--- src/rtl/wb_stage.sv ---
// ----------------------------------------------------------------------------
// wb_stage -- writeback pipeline stage.
//
// Holds one retiring instruction. The write data is selected and load-extracted
// before capture, so the registered payload drives the register file directly.
// It also keeps the 64-bit retired-instruction counter and offers a bypass to
// decode.
//
// Optional feature (macro WB_FWD_EN): when defined, the stage drives the bypass
// outputs from the entry being written this cycle. This covers a register file
// that has no internal write-to-read forwarding. When undefined, the bypass
// outputs are tied to 0.
//
// Ports:
//   clk, rst_n        clock (rising edge), asynchronous active-low reset
//   in_valid/in_ready handshake with the MEM stage
//   in_rd, in_reg_write, in_wb_sel, in_alu_result, in_load_word,
//   in_pc_plus4, in_funct3, in_addr_lo
//                     instruction payload from MEM
//   hold              freeze writeback; the held entry is retained
//   rd, rd_din, reg_write
//                     register file write port
//   misalign_err      pulse while a misaligned load retires
//   instret           retired-instruction count
//   fwd_rs1, fwd_rs2  decode-stage source registers
//   fwd_rs1_hit, fwd_rs2_hit, fwd_data
//                     bypass select and bypass value
// ----------------------------------------------------------------------------
module wb_stage #(
    parameter int unsigned REG_WIDTH = 32
) (
    input  logic                 clk,
    input  logic                 rst_n,
    input  logic                 in_valid,
    output logic                 in_ready,
    input  logic [4:0]           in_rd,
    input  logic                 in_reg_write,
    input  logic [1:0]           in_wb_sel,
    input  logic [REG_WIDTH-1:0] in_alu_result,
    input  logic [REG_WIDTH-1:0] in_load_word,
    input  logic [REG_WIDTH-1:0] in_pc_plus4,
    input  logic [2:0]           in_funct3,
    input  logic [1:0]           in_addr_lo,
    input  logic                 hold,
    output logic [4:0]           rd,
    output logic [REG_WIDTH-1:0] rd_din,
    output logic                 reg_write,
    output logic                 misalign_err,
    output logic [63:0]          instret,
    input  logic [4:0]           fwd_rs1,
    input  logic [4:0]           fwd_rs2,
    output logic                 fwd_rs1_hit,
    output logic                 fwd_rs2_hit,
    output logic [REG_WIDTH-1:0] fwd_data
);

    localparam logic [1:0] SelAlu  = 2'b00;
    localparam logic [1:0] SelLoad = 2'b01;
    localparam logic [1:0] SelPc4  = 2'b10;
    localparam logic [1:0] SelRsvd = 2'b11;

    logic                 valid_q;
    logic [4:0]           rd_q;
    logic [REG_WIDTH-1:0] din_q;
    logic                 we_q;
    logic                 mis_q;
    logic [63:0]          instret_q;

    logic                 transfer;
    logic                 retire;
    logic [7:0]           ld_byte;
    logic [15:0]          ld_half;
    logic [REG_WIDTH-1:0] load_val;
    logic                 ld_is_half;
    logic                 ld_is_word;
    logic                 mis_d;
    logic [REG_WIDTH-1:0] din_d;
    logic                 we_d;

    assign in_ready = !valid_q || !hold;
    assign transfer = in_valid && in_ready;
    assign retire   = valid_q && !hold;

    // Load extraction; funct3 codes other than the five listed behave as LW.
    always_comb begin
        ld_byte    = in_load_word[{in_addr_lo, 3'b000} +: 8];
        ld_half    = in_load_word[{in_addr_lo[1], 4'b0000} +: 16];
        ld_is_half = 1'b0;
        ld_is_word = 1'b0;
        unique case (in_funct3)
            3'b000:  load_val = {{(REG_WIDTH-8){ld_byte[7]}}, ld_byte};
            3'b100:  load_val = {{(REG_WIDTH-8){1'b0}}, ld_byte};
            3'b001: begin
                load_val   = {{(REG_WIDTH-16){ld_half[15]}}, ld_half};
                ld_is_half = 1'b1;
            end
            3'b101: begin
                load_val   = {{(REG_WIDTH-16){1'b0}}, ld_half};
                ld_is_half = 1'b1;
            end
            default: begin
                load_val   = in_load_word;
                ld_is_word = 1'b1;
            end
        endcase
    end

    always_comb begin
        mis_d = (in_wb_sel == SelLoad) &&
                ((ld_is_half && in_addr_lo[0]) || (ld_is_word && (in_addr_lo != 2'b00)));
        unique case (in_wb_sel)
            SelAlu:  din_d = in_alu_result;
            SelLoad: din_d = load_val;
            SelPc4:  din_d = in_pc_plus4;
            SelRsvd: din_d = '0;
            default: din_d = '0;
        endcase
        we_d = in_reg_write && (in_rd != 5'd0) && (in_wb_sel != SelRsvd) && !mis_d;
    end

    // A new transfer wins over retirement, so retire+transfer keeps valid_q set.
    always_ff @(posedge clk or negedge rst_n) begin
        if (!rst_n) begin
            valid_q   <= 1'b0;
            rd_q      <= '0;
            din_q     <= '0;
            we_q      <= 1'b0;
            mis_q     <= 1'b0;
            instret_q <= '0;
        end else begin
            if (transfer) begin
                valid_q <= 1'b1;
                rd_q    <= in_rd;
                din_q   <= din_d;
                we_q    <= we_d;
                mis_q   <= mis_d;
            end else if (retire) begin
                valid_q <= 1'b0;
            end
            if (retire) begin
                instret_q <= instret_q + 64'd1;
            end
        end
    end

    assign rd           = rd_q;
    assign rd_din       = din_q;
    assign reg_write    = retire && we_q;
    assign misalign_err = retire && mis_q;
    assign instret      = instret_q;

`ifdef WB_FWD_EN
    assign fwd_rs1_hit = reg_write && (rd_q == fwd_rs1);
    assign fwd_rs2_hit = reg_write && (rd_q == fwd_rs2);
    assign fwd_data    = din_q;
`else
    logic unused_fwd;
    assign unused_fwd  = ^{fwd_rs1, fwd_rs2};
    assign fwd_rs1_hit = 1'b0;
    assign fwd_rs2_hit = 1'b0;
    assign fwd_data    = '0;
`endif

endmodule

--- config.mk ---
export PLATFORM = asap7
export DESIGN_NAME = wb_stage
export DESIGN_NICKNAME = d
export VERILOG_FILES = /design/src/rtl/wb_stage.sv
export SDC_FILE = /design/constraint.sdc
export NUM_CORES = 1
export LEC_CHECK = 0
export CORE_ASPECT_RATIO = 1.75
export CORE_MARGIN = 1.5
export CORE_UTILIZATION = 25
export CORNER = WC
export DETAILED_ROUTE_END_ITERATION = 6
export DONT_BUFFER_PORTS = 1
export GPL_TIMING_DRIVEN = 0
export PLACE_DENSITY_LB_ADDON = 0.05
export SLEW_MARGIN = 5
export SYNTH_ARGS = -nofsm -noshare
export SYNTH_HDL_FRONTEND = slang
export SYNTH_SLANG_ARGS = --single-unit
--- constraint.sdc ---
# times in ps, capacitances in fF
create_clock -name clk -period 650 [get_ports clk]
set_input_delay 130 -clock clk [delete_from_list [all_inputs] [get_ports clk]]
set_output_delay 130 -clock clk [all_outputs]
set_load 0.5 [all_outputs]
==> out/results.txt, run 1 <==
In this run the count of I/O pins placed on the die edge is 261. Static timing analysis puts the maximum clock frequency at 1.81 GHz. For this run, the detailed router's first-pass iteration total came to 4. Area growth from synthesis to layout: 14.6%. Setup repair after global routing left no endpoint under its margin.

The detail route stage leaves a number of antenna-violating nets equal to 0. Count of hold-fix buffers inserted at cts: 0. The detailed router placed 6,967 vias in this run. For the violation count after the first detailed-route iteration, the log shows 170. The number of placed instances, taps included, is 1,051. The power per unit of standard cell area was 3200 mW/mm²; the clock slew seen by the registers of the worst setup and hold paths was 31 ps. In this run the critical register-to-register path is launched from instret[1]. The number of max-cap violations was 0; the pre-CTS setup slack was 64.5 ps. The start-to-end type of the worst setup path was reg2reg.

For the pin with the worst max-slew slack, the measured transition is 189 ps. Across the VDD grid, the largest voltage drop is 0.949 mV. TritonCTS built the clock tree.

The logs give 3 for the H-tree depth and 0.291 for the final core area utilization. Clock tree synthesis found a total of 104 sinks. The clock period could shrink to 552 ps.

The final cycle utilization of the critical path was 0.850; the routability congestion estimate from global placement was 0.566. The effective utilization at floorplan came out at 0.254. The standard cell core area came out at 378 µm².

Walking the worst path, the cells encountered are OR4x1 > BUFx6f > OR3x1 > OR3x2 > BUFx6f > OR4x1 > AOI22x1. In this run the vertical extent of the chip is 28.9 µm. Routed length per placed instance: 2.84 µm. After the flow finishes, the layout carries non-filler instances totaling 1,067.

Total count of max-transition violations in the final report: 0. For the number of warning messages in the yosys log, the log shows 1. The critical path starts at instret[1]. The run gives 9 as the total clock buffers created by CTS.

The tightest hold path in the finished design has a slack of 14.3 ps. Total power of the final layout: 352 µW. The element type at the critical path start is a flip-flop. At the worst endpoint, the arrival time is 603 ps. Root cell of the clock tree: BUFx8. For this run the aggregate overflow at the end of global routing stands at 0.

The floorplan has 95 rows. The overall die area came out at 515 µm². Entering global routing, the biggest net connects 105 pins.

The run gives 83 ps as the clock latency reported for the late side of the worst-skew pair. The number of global-route vias before repair was 6,702. Setup violations remaining at the end of the flow were counted as 0.

The biggest area consumer among synthesized cells was DFFASRHQNx1. The layout has 1,821 filler cells. For this run, design rule violations remaining after detail routing come to 0.

The average via count per standard cell works out to 6.53. After synthesis the cells add up to 95.9 µm². The run gives 107 µm² as the placed cell area. For the final clock skew, the log shows 5.81 ps. The register area share after synthesis came out at 0.411. The worst reg-to-reg path cell count was 7. The cell at the slowest stage of the critical path is DFFASRHQNx1. Fraction of post-synthesis cell area in the top cell type by area: 0.411. For the number of cells produced by synthesis, the log shows 725.

The netlist uses 31 different library cells. For this run, the slowest stage of the critical path takes 110 ps. Post-synthesis area per instance: 0.132 µm². The logs give 110 µm² for the final design instance area without fill and 0 ps for the setup TNS. The floorplan step set the die width to 17.8 µm. The routed design has 3.03 mm of wire. By area the synthesized netlist is led by DFFASRHQNx1, AO21x1, AND2x2.

The port buffer count works out to 0. Number of nets in the finished design: 995. The path class of the lowest-slack min-delay path was in2async. The final hold violation count is 0.

The fraction of final layout cells sized beyond drive strength 1 was 0.292. In this run, synthesis produced a sequential element count of 104. The run gives 0.0697 as the aggregate global-route resource usage. The leakage power summed over all cells is 986 nW, and the count of instances resized after the clock tree is built is 0.

The flow ran to the end, and the final reports show no timing, DRC or antenna violations. The required time of the worst setup path is 700 ps, and the antenna diode count is 0. In the post-route analysis, the smallest setup slack over all paths is 97.7 ps. The maximum clock insertion buffer count came out at 2.

The remaining max-slew budget at the tightest pin was 0.410. The wire length of the first global-routing pass was 4.34 mm; the highest fanout seen on the critical path was 10. Post-CTS timing repair inserted 0 buffers for setup. Critical path capture point type: a flip-flop.

Detailed placement finished with a half-perimeter wire length of 2.51 mm.
## critical path, delay by kind of cell, from the launching register on
family,cells,cell delay (ps)
compound gates,1,25
buf+inv,2,82
flops,1,110
simple gates,4,295
## path summary, 6_finish.rpt
| kind | slack (ps) | endpoint |
|---|---|---|
| min | 14 | instret[12] |
| max in group asynchronous | 570 | rd_din[12] |
| min reg2reg | 85 | rd_din[10] |
| max reg2reg | 98 | instret[43] |
| min in group clk | 53 | valid_q |
| max | 98 | instret[43] |
## power by group
group	internal, mW	switching, mW
logic	0.0430	0.0419
clock network	0.0459	0.0569
registers	0.148	0.0150
## kinds of logic (layout without fill, tap and decap cells)
group           after synthesis  count (layout)  share of synthesized area
compound gates              199             199                      0.226
xor+xnor                     33              33                     0.0553
buf+inv                     182             198                      0.106
flops                       104             104                      0.411
other cells                   2             138                   0.000912
simple gates                205             205                      0.201
## routing by layer
layer,part of all wire,GRT usage,routed length [µm]
M2,0.32,0.120,976
M3,0.49,0.146,1490
M4,0.15,0.0541,455
M5,0.035,0.0210,107
M6,0,0,0
M7,0,0,0
## synth_stat cells
cell and n:
BUFx2 64, AO21x1 81, NOR2x1 15, OA211x2 3, XNOR2x1 1, AOI211x1 1
OR3x2 1, AO221x1 7, OAI21x1 6, OR4x1 32, OA21x2 33, AND3x1 14
AOI21x1 25, AND2x2 68, OR2x2 17, OA22x2 18, AO32x1 7, XNOR2x2 32
DFFASRHQNx1 104, NAND2x1 9, OR3x1 29, AND5x1 2, TIEHIx1 1, BUFx6f 3
AND4x1 2, OR5x1 10, TIELOx1 1, NOR3x1 6, BUFx3 1, INVx1 114
AOI22x1 18
## layout by cell type, fill, tap and decap left out, drive strengths merged, types with 9 or more instances in the layout
cell type,synthesis,routed
XNOR2,33,33
BUF,68,79
OA22,18,18
TIEHI,1,104
OR3,30,30
OA21,33,33
OR4,32,32
TIELO,1,34
OR2,17,17
AO21,81,81
OR5,10,10
NOR2,15,15
AND2,68,68
AOI22,18,18
INV,114,118
AND3,14,14
DFFASRHQN,104,104
AOI21,25,25
NAND2,9,9
## sequential cells by signal (all words and copies together) (netlist names)
register	count
valid_q	1
rd	5
rd_din	32
we_q	1
mis_q	1
instret	64
## cell type report
class | instances | area (µm²) | share of cell area
multi-input cells | 437 | 46.2 | 0.420
flip-flops and latches | 104 | 39.4 | 0.359
tie cells | 138 | 6.04 | 0.0549
well taps | 190 | 5.54 | 0.0504
plain buffers | 68 | 5.19 | 0.0472
inverters | 114 | 4.99 | 0.0454
clock buffers | 11 | 1.82 | 0.0166
clock inverters | 5 | 0.700 | 0.00637
No activity file was read; power rests on OpenSTA's default activity.
==> run 2, diff against run 1 <==
- ABC_AREA: unset -> 1
- clock period: 650 -> 490 ps (I/O delays scaled with it)
==> run 2 against run 1 <==
Clock skew up 0.64 ps. Utilization decreased by 0.25 points. Sequential share of layout area decreased by 5.8 points. Hold slack got worse by 0.30 ps. Wire length rose by 22%. Fmax increased by 18%. Setup slack got worse by 76 ps. Largest cell class unchanged. Largest power group unchanged.
==> out/results.txt, run 2 <==
The flow ran to the end, and the final reports show no timing, DRC or antenna violations. The logs give 0 (unchanged) for the final hold violation count and 0.549 (was 0.566) for the routability congestion estimate from global placement. Leading cell types in the layout, fill and taps excluded: INVx1, NOR2x1, DFFASRHQNx1, TIEHIx1, NAND2x1 (was INVx1, DFFASRHQNx1, TIEHIx1). The endpoint of the worst-slack reg-to-reg timing path was instret[52] (was instret[43]).

The standard cell core area is 455 µm² (was 378 µm²), and the H-tree depth is 3 (unchanged). The power per unit of standard cell area came out at 3460 mW/mm² (was 3200 mW/mm²). The run gives -5.22 ps (was 64.5 ps) as the pre-CTS setup slack. The tools report the overall die area as 604 µm² (was 515 µm²). The average via count per standard cell works out to 5.97 (was 6.53). The tools report the root cell of the clock tree as BUFx8 (unchanged). Biggest area consumer among synthesized cells: DFFASRHQNx1 (unchanged). For the post-detailed-routing wire length, the log shows 3.69 mm (was 3.03 mm). For the register area share after synthesis, the log shows 0.342 (was 0.411).

Most common library cells after synthesis: INVx1, NOR2x1, DFFASRHQNx1, NAND2x1, OA21x2 (was INVx1, DFFASRHQNx1, AO21x1). The final cycle utilization of the critical path is 0.956 (was 0.850), and the minimum clock period is 468 ps (was 552 ps). The routed length per placed instance came out at 2.77 µm (was 2.84 µm). For the sum of overflow across all layers after global routing, the log shows 0 (unchanged). Die width: 19.2 µm (was 17.8 µm). TritonCTS built the clock tree.

The final HPWL from detailed placement was 3.14 mm (was 2.51 mm); the violation count after the first detailed-route iteration was 94 (was 170). The start-to-end type of the worst setup path is reg2reg (unchanged). The wire length of the first global-routing pass came out at 5.20 mm (was 4.34 mm).

The fraction of post-synthesis cell area in the top cell type by area works out to 0.342 (was 0.411). The destination of the worst hold path is valid_q. The floorplan die height works out to 31.4 µm (was 28.9 µm). The transition time at the pin with the least slew margin is 244 ps (was 189 ps), and the clock slew seen by the registers of the worst setup and hold paths is 31 ps (about the same). The area growth from synthesis to layout was 13.7% (was 14.6%); the port buffer count was 0 (unchanged). For the number of warning messages in the yosys log, the log shows 1 (unchanged). Final core area utilization: 0.288 (was 0.291). The dominant synthesized flop cell was DFFASRHQNx1 (unchanged).

The remaining max-slew budget at the tightest pin came out at 0.237 (was 0.410). Share of flip-flops with an asynchronous set or reset after synthesis: 1.00 (unchanged). Path class of the lowest-slack min-delay path: in2reg (was in2async). The sequential cell area in the final layout came out at 39.4 µm² (unchanged).

For the number of global-route vias before repair, the log shows 7,660 (was 6,702). The depth of the worst hold-timing path was 1; the number of cells produced by synthesis was 958 (was 725). The timing-limited maximum frequency is 2.14 GHz (was 1.81 GHz). The total clock buffers created by CTS is 9 (unchanged). The tools report the maximum clock insertion buffer count as 2 (unchanged). The logs give 0 (unchanged) for the post-detailed-route count of antenna-violating nets and 21.7 ps (was 97.7 ps) for the final worst-path setup slack. The antenna diode count came out at 0 (unchanged).

The startpoint of the lowest-slack hold path is in_valid. The aggregate global-route resource usage came out at 0.0737 (was 0.0697). The tools report the clock sink count as 104 (unchanged). Setup repair after global routing could not meet its margin everywhere.

The highest fanout seen on the critical path came out at 6 (was 10). The logs give 0 (unchanged) for the final count of negative-setup-slack endpoints and 1.43 mV (was 0.949 mV) for the peak supply drop. The logs give 22 ps (was 98 ps) for the slack of the worst reg-to-reg path and 104 (was 95) for the number of standard-cell rows in the floorplan. The number of flip-flops under the largest register name works out to 64 (unchanged). The worst reg-to-reg path cell count came out at 8 (was 7). For the leakage power summed over all cells, the log shows 1260 nW (was 986 nW). Clock latency reported for the late side of the worst-skew pair: 85 ps (was 83 ps). The pin count of the biggest net entering global routing is 105 (unchanged), and the number of max-cap violations is 0 (unchanged).

The required time of the worst setup path is 546 ps (was 700 ps), and the detailed-route via count is 7,954 (was 6,967). The total count of max-transition violations in the final report is 0 (unchanged), and the flop and latch count out of synthesis is 104 (unchanged). The data arrival time of the worst path is 524 ps (was 603 ps).

The tools report the number of nets in the finished design as 1,243 (was 995). The first-pass iteration count of the detailed router was 4 (unchanged); the fraction of final layout cells sized beyond drive strength 1 was 0.254 (was 0.292). The tools report the critical path capture point type as a flip-flop (unchanged). The post-synthesis cell type count is 38 (was 31). The tools report the element type at the critical path start as a flip-flop (unchanged).

The combined area of all synthesized cells is 115 µm² (was 95.9 µm²). The post-synthesis area per instance was 0.120 µm² (was 0.132 µm²). The final clock skew is 6.45 ps (was 5.81 ps).

Critical register-to-register path startpoint: instret[6] (was instret[1]). The tools report the count of filler cells inserted in the layout as 2,287 (was 1,821). Most frequently used cell type in the post-synthesis netlist: INVx1 (unchanged).

The most common cell after layout, fill and taps aside is INVx1 (unchanged). The area of the multi-input gates was 62.5 µm² (was 46.2 µm²); the number of top-level pins was 261 (unchanged). For the effective utilization at floorplan, the log shows 0.254 (about the same). Number of remaining DRC errors: 0 (unchanged). Biggest area contributors in the synthesized netlist: DFFASRHQNx1, NOR2x1, NAND2x1 (was DFFASRHQNx1, AO21x1, AND2x2).
-- run 2: cell types whose count changed after synthesis, moves of 17 or more --
cell     before  now
XNOR2x2      32    0
INVx1       114  193
XOR2x2        0   47
OR3x1        29    2
OR4x1        32    2
OA22x2       18    0
AND2x2       68   44
AO21x1       81   43
NOR2x1       15  154
OA21x2       33   74
OAI21x1       6   28
BUFx2        64   47
NAND2x1       9  104
-- run 2: what timing repair did --
action | CTS | global route
endpoints found under the setup margin | 6 | 9
pin swaps | 1 | 3
hold buffers | 1 | 0
setup buffers | 4 | 10
endpoints found under the hold margin | 104 | 0
-- run 2: per-stage QoR --
step,instances,cell area (µm²),TNS [ps],hold slack [ps],total power [mW]
final,1332,131,0,14.0,0.453
after global routing,1332,131,-1.01,3.87,0.477
after CTS,1322,130,0,5.51,0.461
after detailed placement,1302,127,-7.97,74.6,0.318
after global placement,1302,127,-7.50,74.4,0.318
after floorplan,1094,121,0,69.8,0.298
-- run 2: worst max-delay path, cell delays in order (launching register included) --
cell	delay [ps]
DFFASRHQNx1	116
NOR2x1	49
NAND2x2	35
NOR2x1	41
NAND3x2	63
INVx3	23
NAND2x2	29
NOR2x1	24
XOR2x2	54
-- run 2: final cells by class --
| cell class | instances | area share |
|---|---|---|
| Tap cell | 208 | 0.0463 |
| Buffer | 57 | 0.0368 |
| Clock inverter | 4 | 0.00267 |
| Multi-Input combinational cell | 597 | 0.476 |
| Timing Repair Buffer | 15 | 0.00968 |
| Tie cell | 138 | 0.0460 |
| Sequential cell | 104 | 0.301 |
| Clock buffer | 11 | 0.0141 |
| Inverter | 198 | 0.0672 |
-- run 2: how the worst max path moves through the flow --
stage | startpoint | end | slack [ps]
floorplan | instret[1] | instret[52] | 60
global placement | instret[3] | instret[37] | -5
detailed placement | instret[1] | instret[37] | -5
CTS | valid_q | instret[56] | 2
global route | valid_q | instret[37] | -1
finish | instret[6] | instret[52] | 22
-- run 2: cells by family after synthesis --
logic type / synth area share
other: 0.000758
buffers and inverters: 0.118
flip-flops: 0.342
XOR/XNOR: 0.0669
AND/OR/NAND/NOR: 0.285
AO/OA/AOI/OAI: 0.188
-- run 2: report_power, final --
part / switching (mW) / internal, mW / total [mW] / leakage (nW)
combinational: 0.0754 / 0.0560 / 0.132 / 972
clock: 0.0725 / 0.0606 / 0.133 / 40.5
sequential: 0.0130 / 0.175 / 0.188 / 243
-- run 2: routing by layer --
metal  track usage  wire (µm)  up-vias
M7               0          0        -
M6               0          0        0
M5          0.0185         96        2
M4          0.0483        460       92
M3           0.168       2030      413
M2           0.120       1110     4386
M1               -          -     3061
==> run 3, diff against run 2 <==
--- a/config.mk
+++ b/config.mk
@@ -15,5 +15,6 @@
 export GPL_TIMING_DRIVEN = 0
 export PLACE_DENSITY_LB_ADDON = 0.05
-export SLEW_MARGIN = 5
+export RECOVER_POWER = 50
+export SLEW_MARGIN = 20
 export SYNTH_ARGS = -nofsm -noshare
 export SYNTH_HDL_FRONTEND = slang
==> constraint.sdc (replaced) <==
# times in ps, capacitances in fF
create_clock -name clk -period 490 [get_ports clk]
set_input_delay 24.5 -clock clk [delete_from_list [all_inputs] [get_ports clk]]
set_output_delay 24.5 -clock clk [all_outputs]
set_load 0.5 [all_outputs]
==> run 3 against run 2 <==
Total power increased by 5.3%. Sequential power about the same. Critical path depth rose by 2. Count of clock-buffer cells in the layout stayed put. Die area did not move. Cell count up 13%. Utilization is 2.7 points higher. First-iteration DRC count up 13%. Fmax down 1.4%. Design area up 9.3%. Clock power is essentially flat. Clock skew is 0.24 ps lower. Critical path type unchanged. Critical endpoint is now instret[47]. Largest power group unchanged.
==> out/results.txt, run 3 (same netlist as run 2, synthesis figures left out) <==
The final cycle utilization of the critical path works out to 0.969 (was 0.956). The run gives 6.22 ps (was 6.45 ps) as the final clock skew. The leakage power summed over all cells is 1420 nW (was 1260 nW), and the fraction of final layout cells sized beyond drive strength 1 is 0.351 (was 0.254).

The required time of the worst setup path was 547 ps (was 546 ps). Most common cell after layout, fill and taps aside: BUFx2 (was INVx1). The pin count of the biggest net entering global routing is 99 (was 105), and the maximum clock insertion buffer count is 2 (unchanged). The area growth from synthesis to layout works out to 24.2% (was 13.7%). Wire length of the first global-routing pass: 5.42 mm (was 5.20 mm). The clock latency reported for the late side of the worst-skew pair was 85 ps (about the same). Timing-limited maximum frequency: 2.11 GHz (was 2.14 GHz).

Critical register-to-register path startpoint: valid_q (was instret[6]). The antenna diode count is 0 (unchanged). Critical path capture point type: a flip-flop (unchanged). The start-to-end type of the worst setup path was reg2reg (unchanged). The detailed-route via count came out at 8,640 (was 7,954).

The number of nets in the finished design is 1,410 (was 1,243), and the number of max-cap violations is 0 (unchanged). The transition time at the pin with the least slew margin works out to 250 ps (was 244 ps). The final HPWL from detailed placement is 3.14 mm (unchanged), and the power per unit of standard cell area is 3330 mW/mm² (was 3460 mW/mm²). The wire length on M4 is 419 µm (was 460 µm), and the first-pass iteration count of the detailed router is 2 (was 4). The logs give 0 (unchanged) for the post-detailed-route count of antenna-violating nets and 0 (unchanged) for the final hold violation count. The sum of overflow across all layers after global routing is 0 (unchanged). The H-tree depth is 3 (unchanged), and the minimum clock period is 475 ps (was 468 ps). Leading cell types in the layout, fill and taps excluded: BUFx2, INVx1, NOR2x1 (was INVx1, NOR2x1, DFFASRHQNx1, TIEHIx1, NAND2x1).

The tools report the placed cell area as 127 µm² (unchanged). The aggregate global-route resource usage is 0.0756 (was 0.0737). The run gives 0 (unchanged) as the number of remaining DRC errors. The wire length on M2 was 1.17 mm (was 1.11 mm). Clock sink count: 104 (unchanged). The run gives 0.219 (was 0.237) as the remaining max-slew budget at the tightest pin.

The die width works out to 19.2 µm (unchanged). Routed length per placed instance: 2.52 µm (was 2.77 µm). Final worst-path setup slack: 15.3 ps (was 21.7 ps). The wire length on M3 came out at 2.10 mm (was 2.03 mm).

The run finished with clean final reports. The start point of the critical path was valid_q (was instret[6]). The tools report the final design instance area without fill as 143 µm² (was 131 µm²). Setup repair after global routing could not meet its margin everywhere. The number of flip-flops under the largest register name was 64 (unchanged). TritonCTS built the clock tree. The data arrival time of the worst path came out at 532 ps (was 524 ps). The number of top-level pins came out at 261 (unchanged). The port buffer count is 0 (unchanged). The path class of the lowest-slack min-delay path was in2reg (unchanged). The clock slew seen by the registers of the worst setup and hold paths is 30 ps (was 31 ps).

The tools report the violation count after the first detailed-route iteration as 106 (was 94). The startpoint of the lowest-slack hold path was in_load_word[0] (was in_valid). The count of filler cells inserted in the layout was 2,397 (was 2,287). The effective utilization at floorplan was 0.254 (unchanged); the number of standard-cell rows in the floorplan was 104 (unchanged).

Post-detailed-routing wire length: 3.78 mm (was 3.69 mm). Average via count per standard cell: 5.76 (was 5.97). Number of global-route vias before repair: 8,486 (was 7,660). The element type at the critical path start is a flip-flop (unchanged). The final count of negative-setup-slack endpoints was 0 (unchanged).

The worst hold slack after final layout was 4.68 ps (was 14.0 ps). The tools report the peak supply drop as 1.51 mV (was 1.43 mV). The highest fanout seen on the critical path came out at 6 (unchanged). The overall die area was 604 µm² (unchanged). The routability congestion estimate from global placement is 0.549 (unchanged).

The total power of the final layout is 478 µW (was 453 µW), and the total count of max-transition violations in the final report is 0 (unchanged). The standard cell core area came out at 455 µm² (unchanged). For the setup TNS, the log shows 0 ps (unchanged). The total clock buffers created by CTS was 9 (unchanged); the pre-CTS setup slack was -5.22 ps (unchanged). The floorplan die height came out at 31.4 µm (unchanged).

The tools report the root cell of the clock tree as BUFx8 (unchanged).
## run 3: cell types whose count changed in the layout (fill, tap and decap cells not counted), sizes merged
cell	previous run	this run
BUF	83	250
## run 3: layout make-up
| class | count | area [µm²] | share of cell area |
|---|---|---|---|
| clock inverter | 4 | 0.350 | 0.00244 |
| sequential | 104 | 39.4 | 0.275 |
| inverter | 198 | 8.79 | 0.0614 |
| buffer | 57 | 4.83 | 0.0337 |
| tie | 138 | 6.04 | 0.0421 |
| tap | 208 | 6.07 | 0.0423 |
| clock buffer | 11 | 1.85 | 0.0129 |
| multi-input combinational | 597 | 62.7 | 0.437 |
| timing repair buffer | 182 | 13.3 | 0.0928 |
## run 3: power breakdown
| part | leakage (nW) | total (mW) | switching [mW] | internal [mW] |
|---|---|---|---|---|
| combinational | 1140 | 0.156 | 0.0812 | 0.0734 |
| sequential | 243 | 0.188 | 0.0134 | 0.175 |
| clock | 40.5 | 0.133 | 0.0727 | 0.0606 |
| total | 1420 | 0.478 | 0.167 | 0.309 |
## run 3: path summary, 6_finish.rpt
| kind | endpoint | slack (ps) | cells after the start |
|---|---|---|---|
| worst max-delay path | instret[47] | 15 | 10 |
| worst min-delay path | rd_din[0] | 5 | 4 |
| worst max register to register | instret[47] | 15 | 10 |
| worst min register to register | rd_din[2] | 86 | 1 |
| max in group asynchronous | rd[1] | 84 | 6 |
| min in group asynchronous | instret[46] | 50 | 4 |
## run 3: what timing repair did
| item | in CTS | in global routing |
|---|---|---|
| endpoints found under the setup margin | 5 | 8 |
| setup buffers | 3 | 6 |
| pin swaps | 1 | 3 |
| hold buffers | 170 | 1 |
| hold endpoints to repair | 147 | 32 |
## run 3: per-stage QoR
step,std cells,utilization
after floorplan,1094,-
after global placement,1302,0.280
after detailed placement,1302,0.280
after CTS,1490,0.313
after global routing,1499,0.315
final,1499,0.315
## run 3: layer usage
layer	vias up	share of wire	GRT usage
M6	0	0	0
M1	3394	-	-
M2	4749	0.31	0.129
M4	82	0.11	0.0417
M5	0	0.024	0.0182
M7	-	0	0
M3	415	0.55	0.175
## run 3: critical path, stage by stage, from the launching register on
cell and delay (ps):
DFFASRHQNx1 104, NOR2x2 42, NAND2x2 38, NOR2x2 51
BUFx3 46, NAND2x2 25, NOR2x1 35, NAND2x2 32
INVx2 19, AND2x2 36, NOR2x2 15
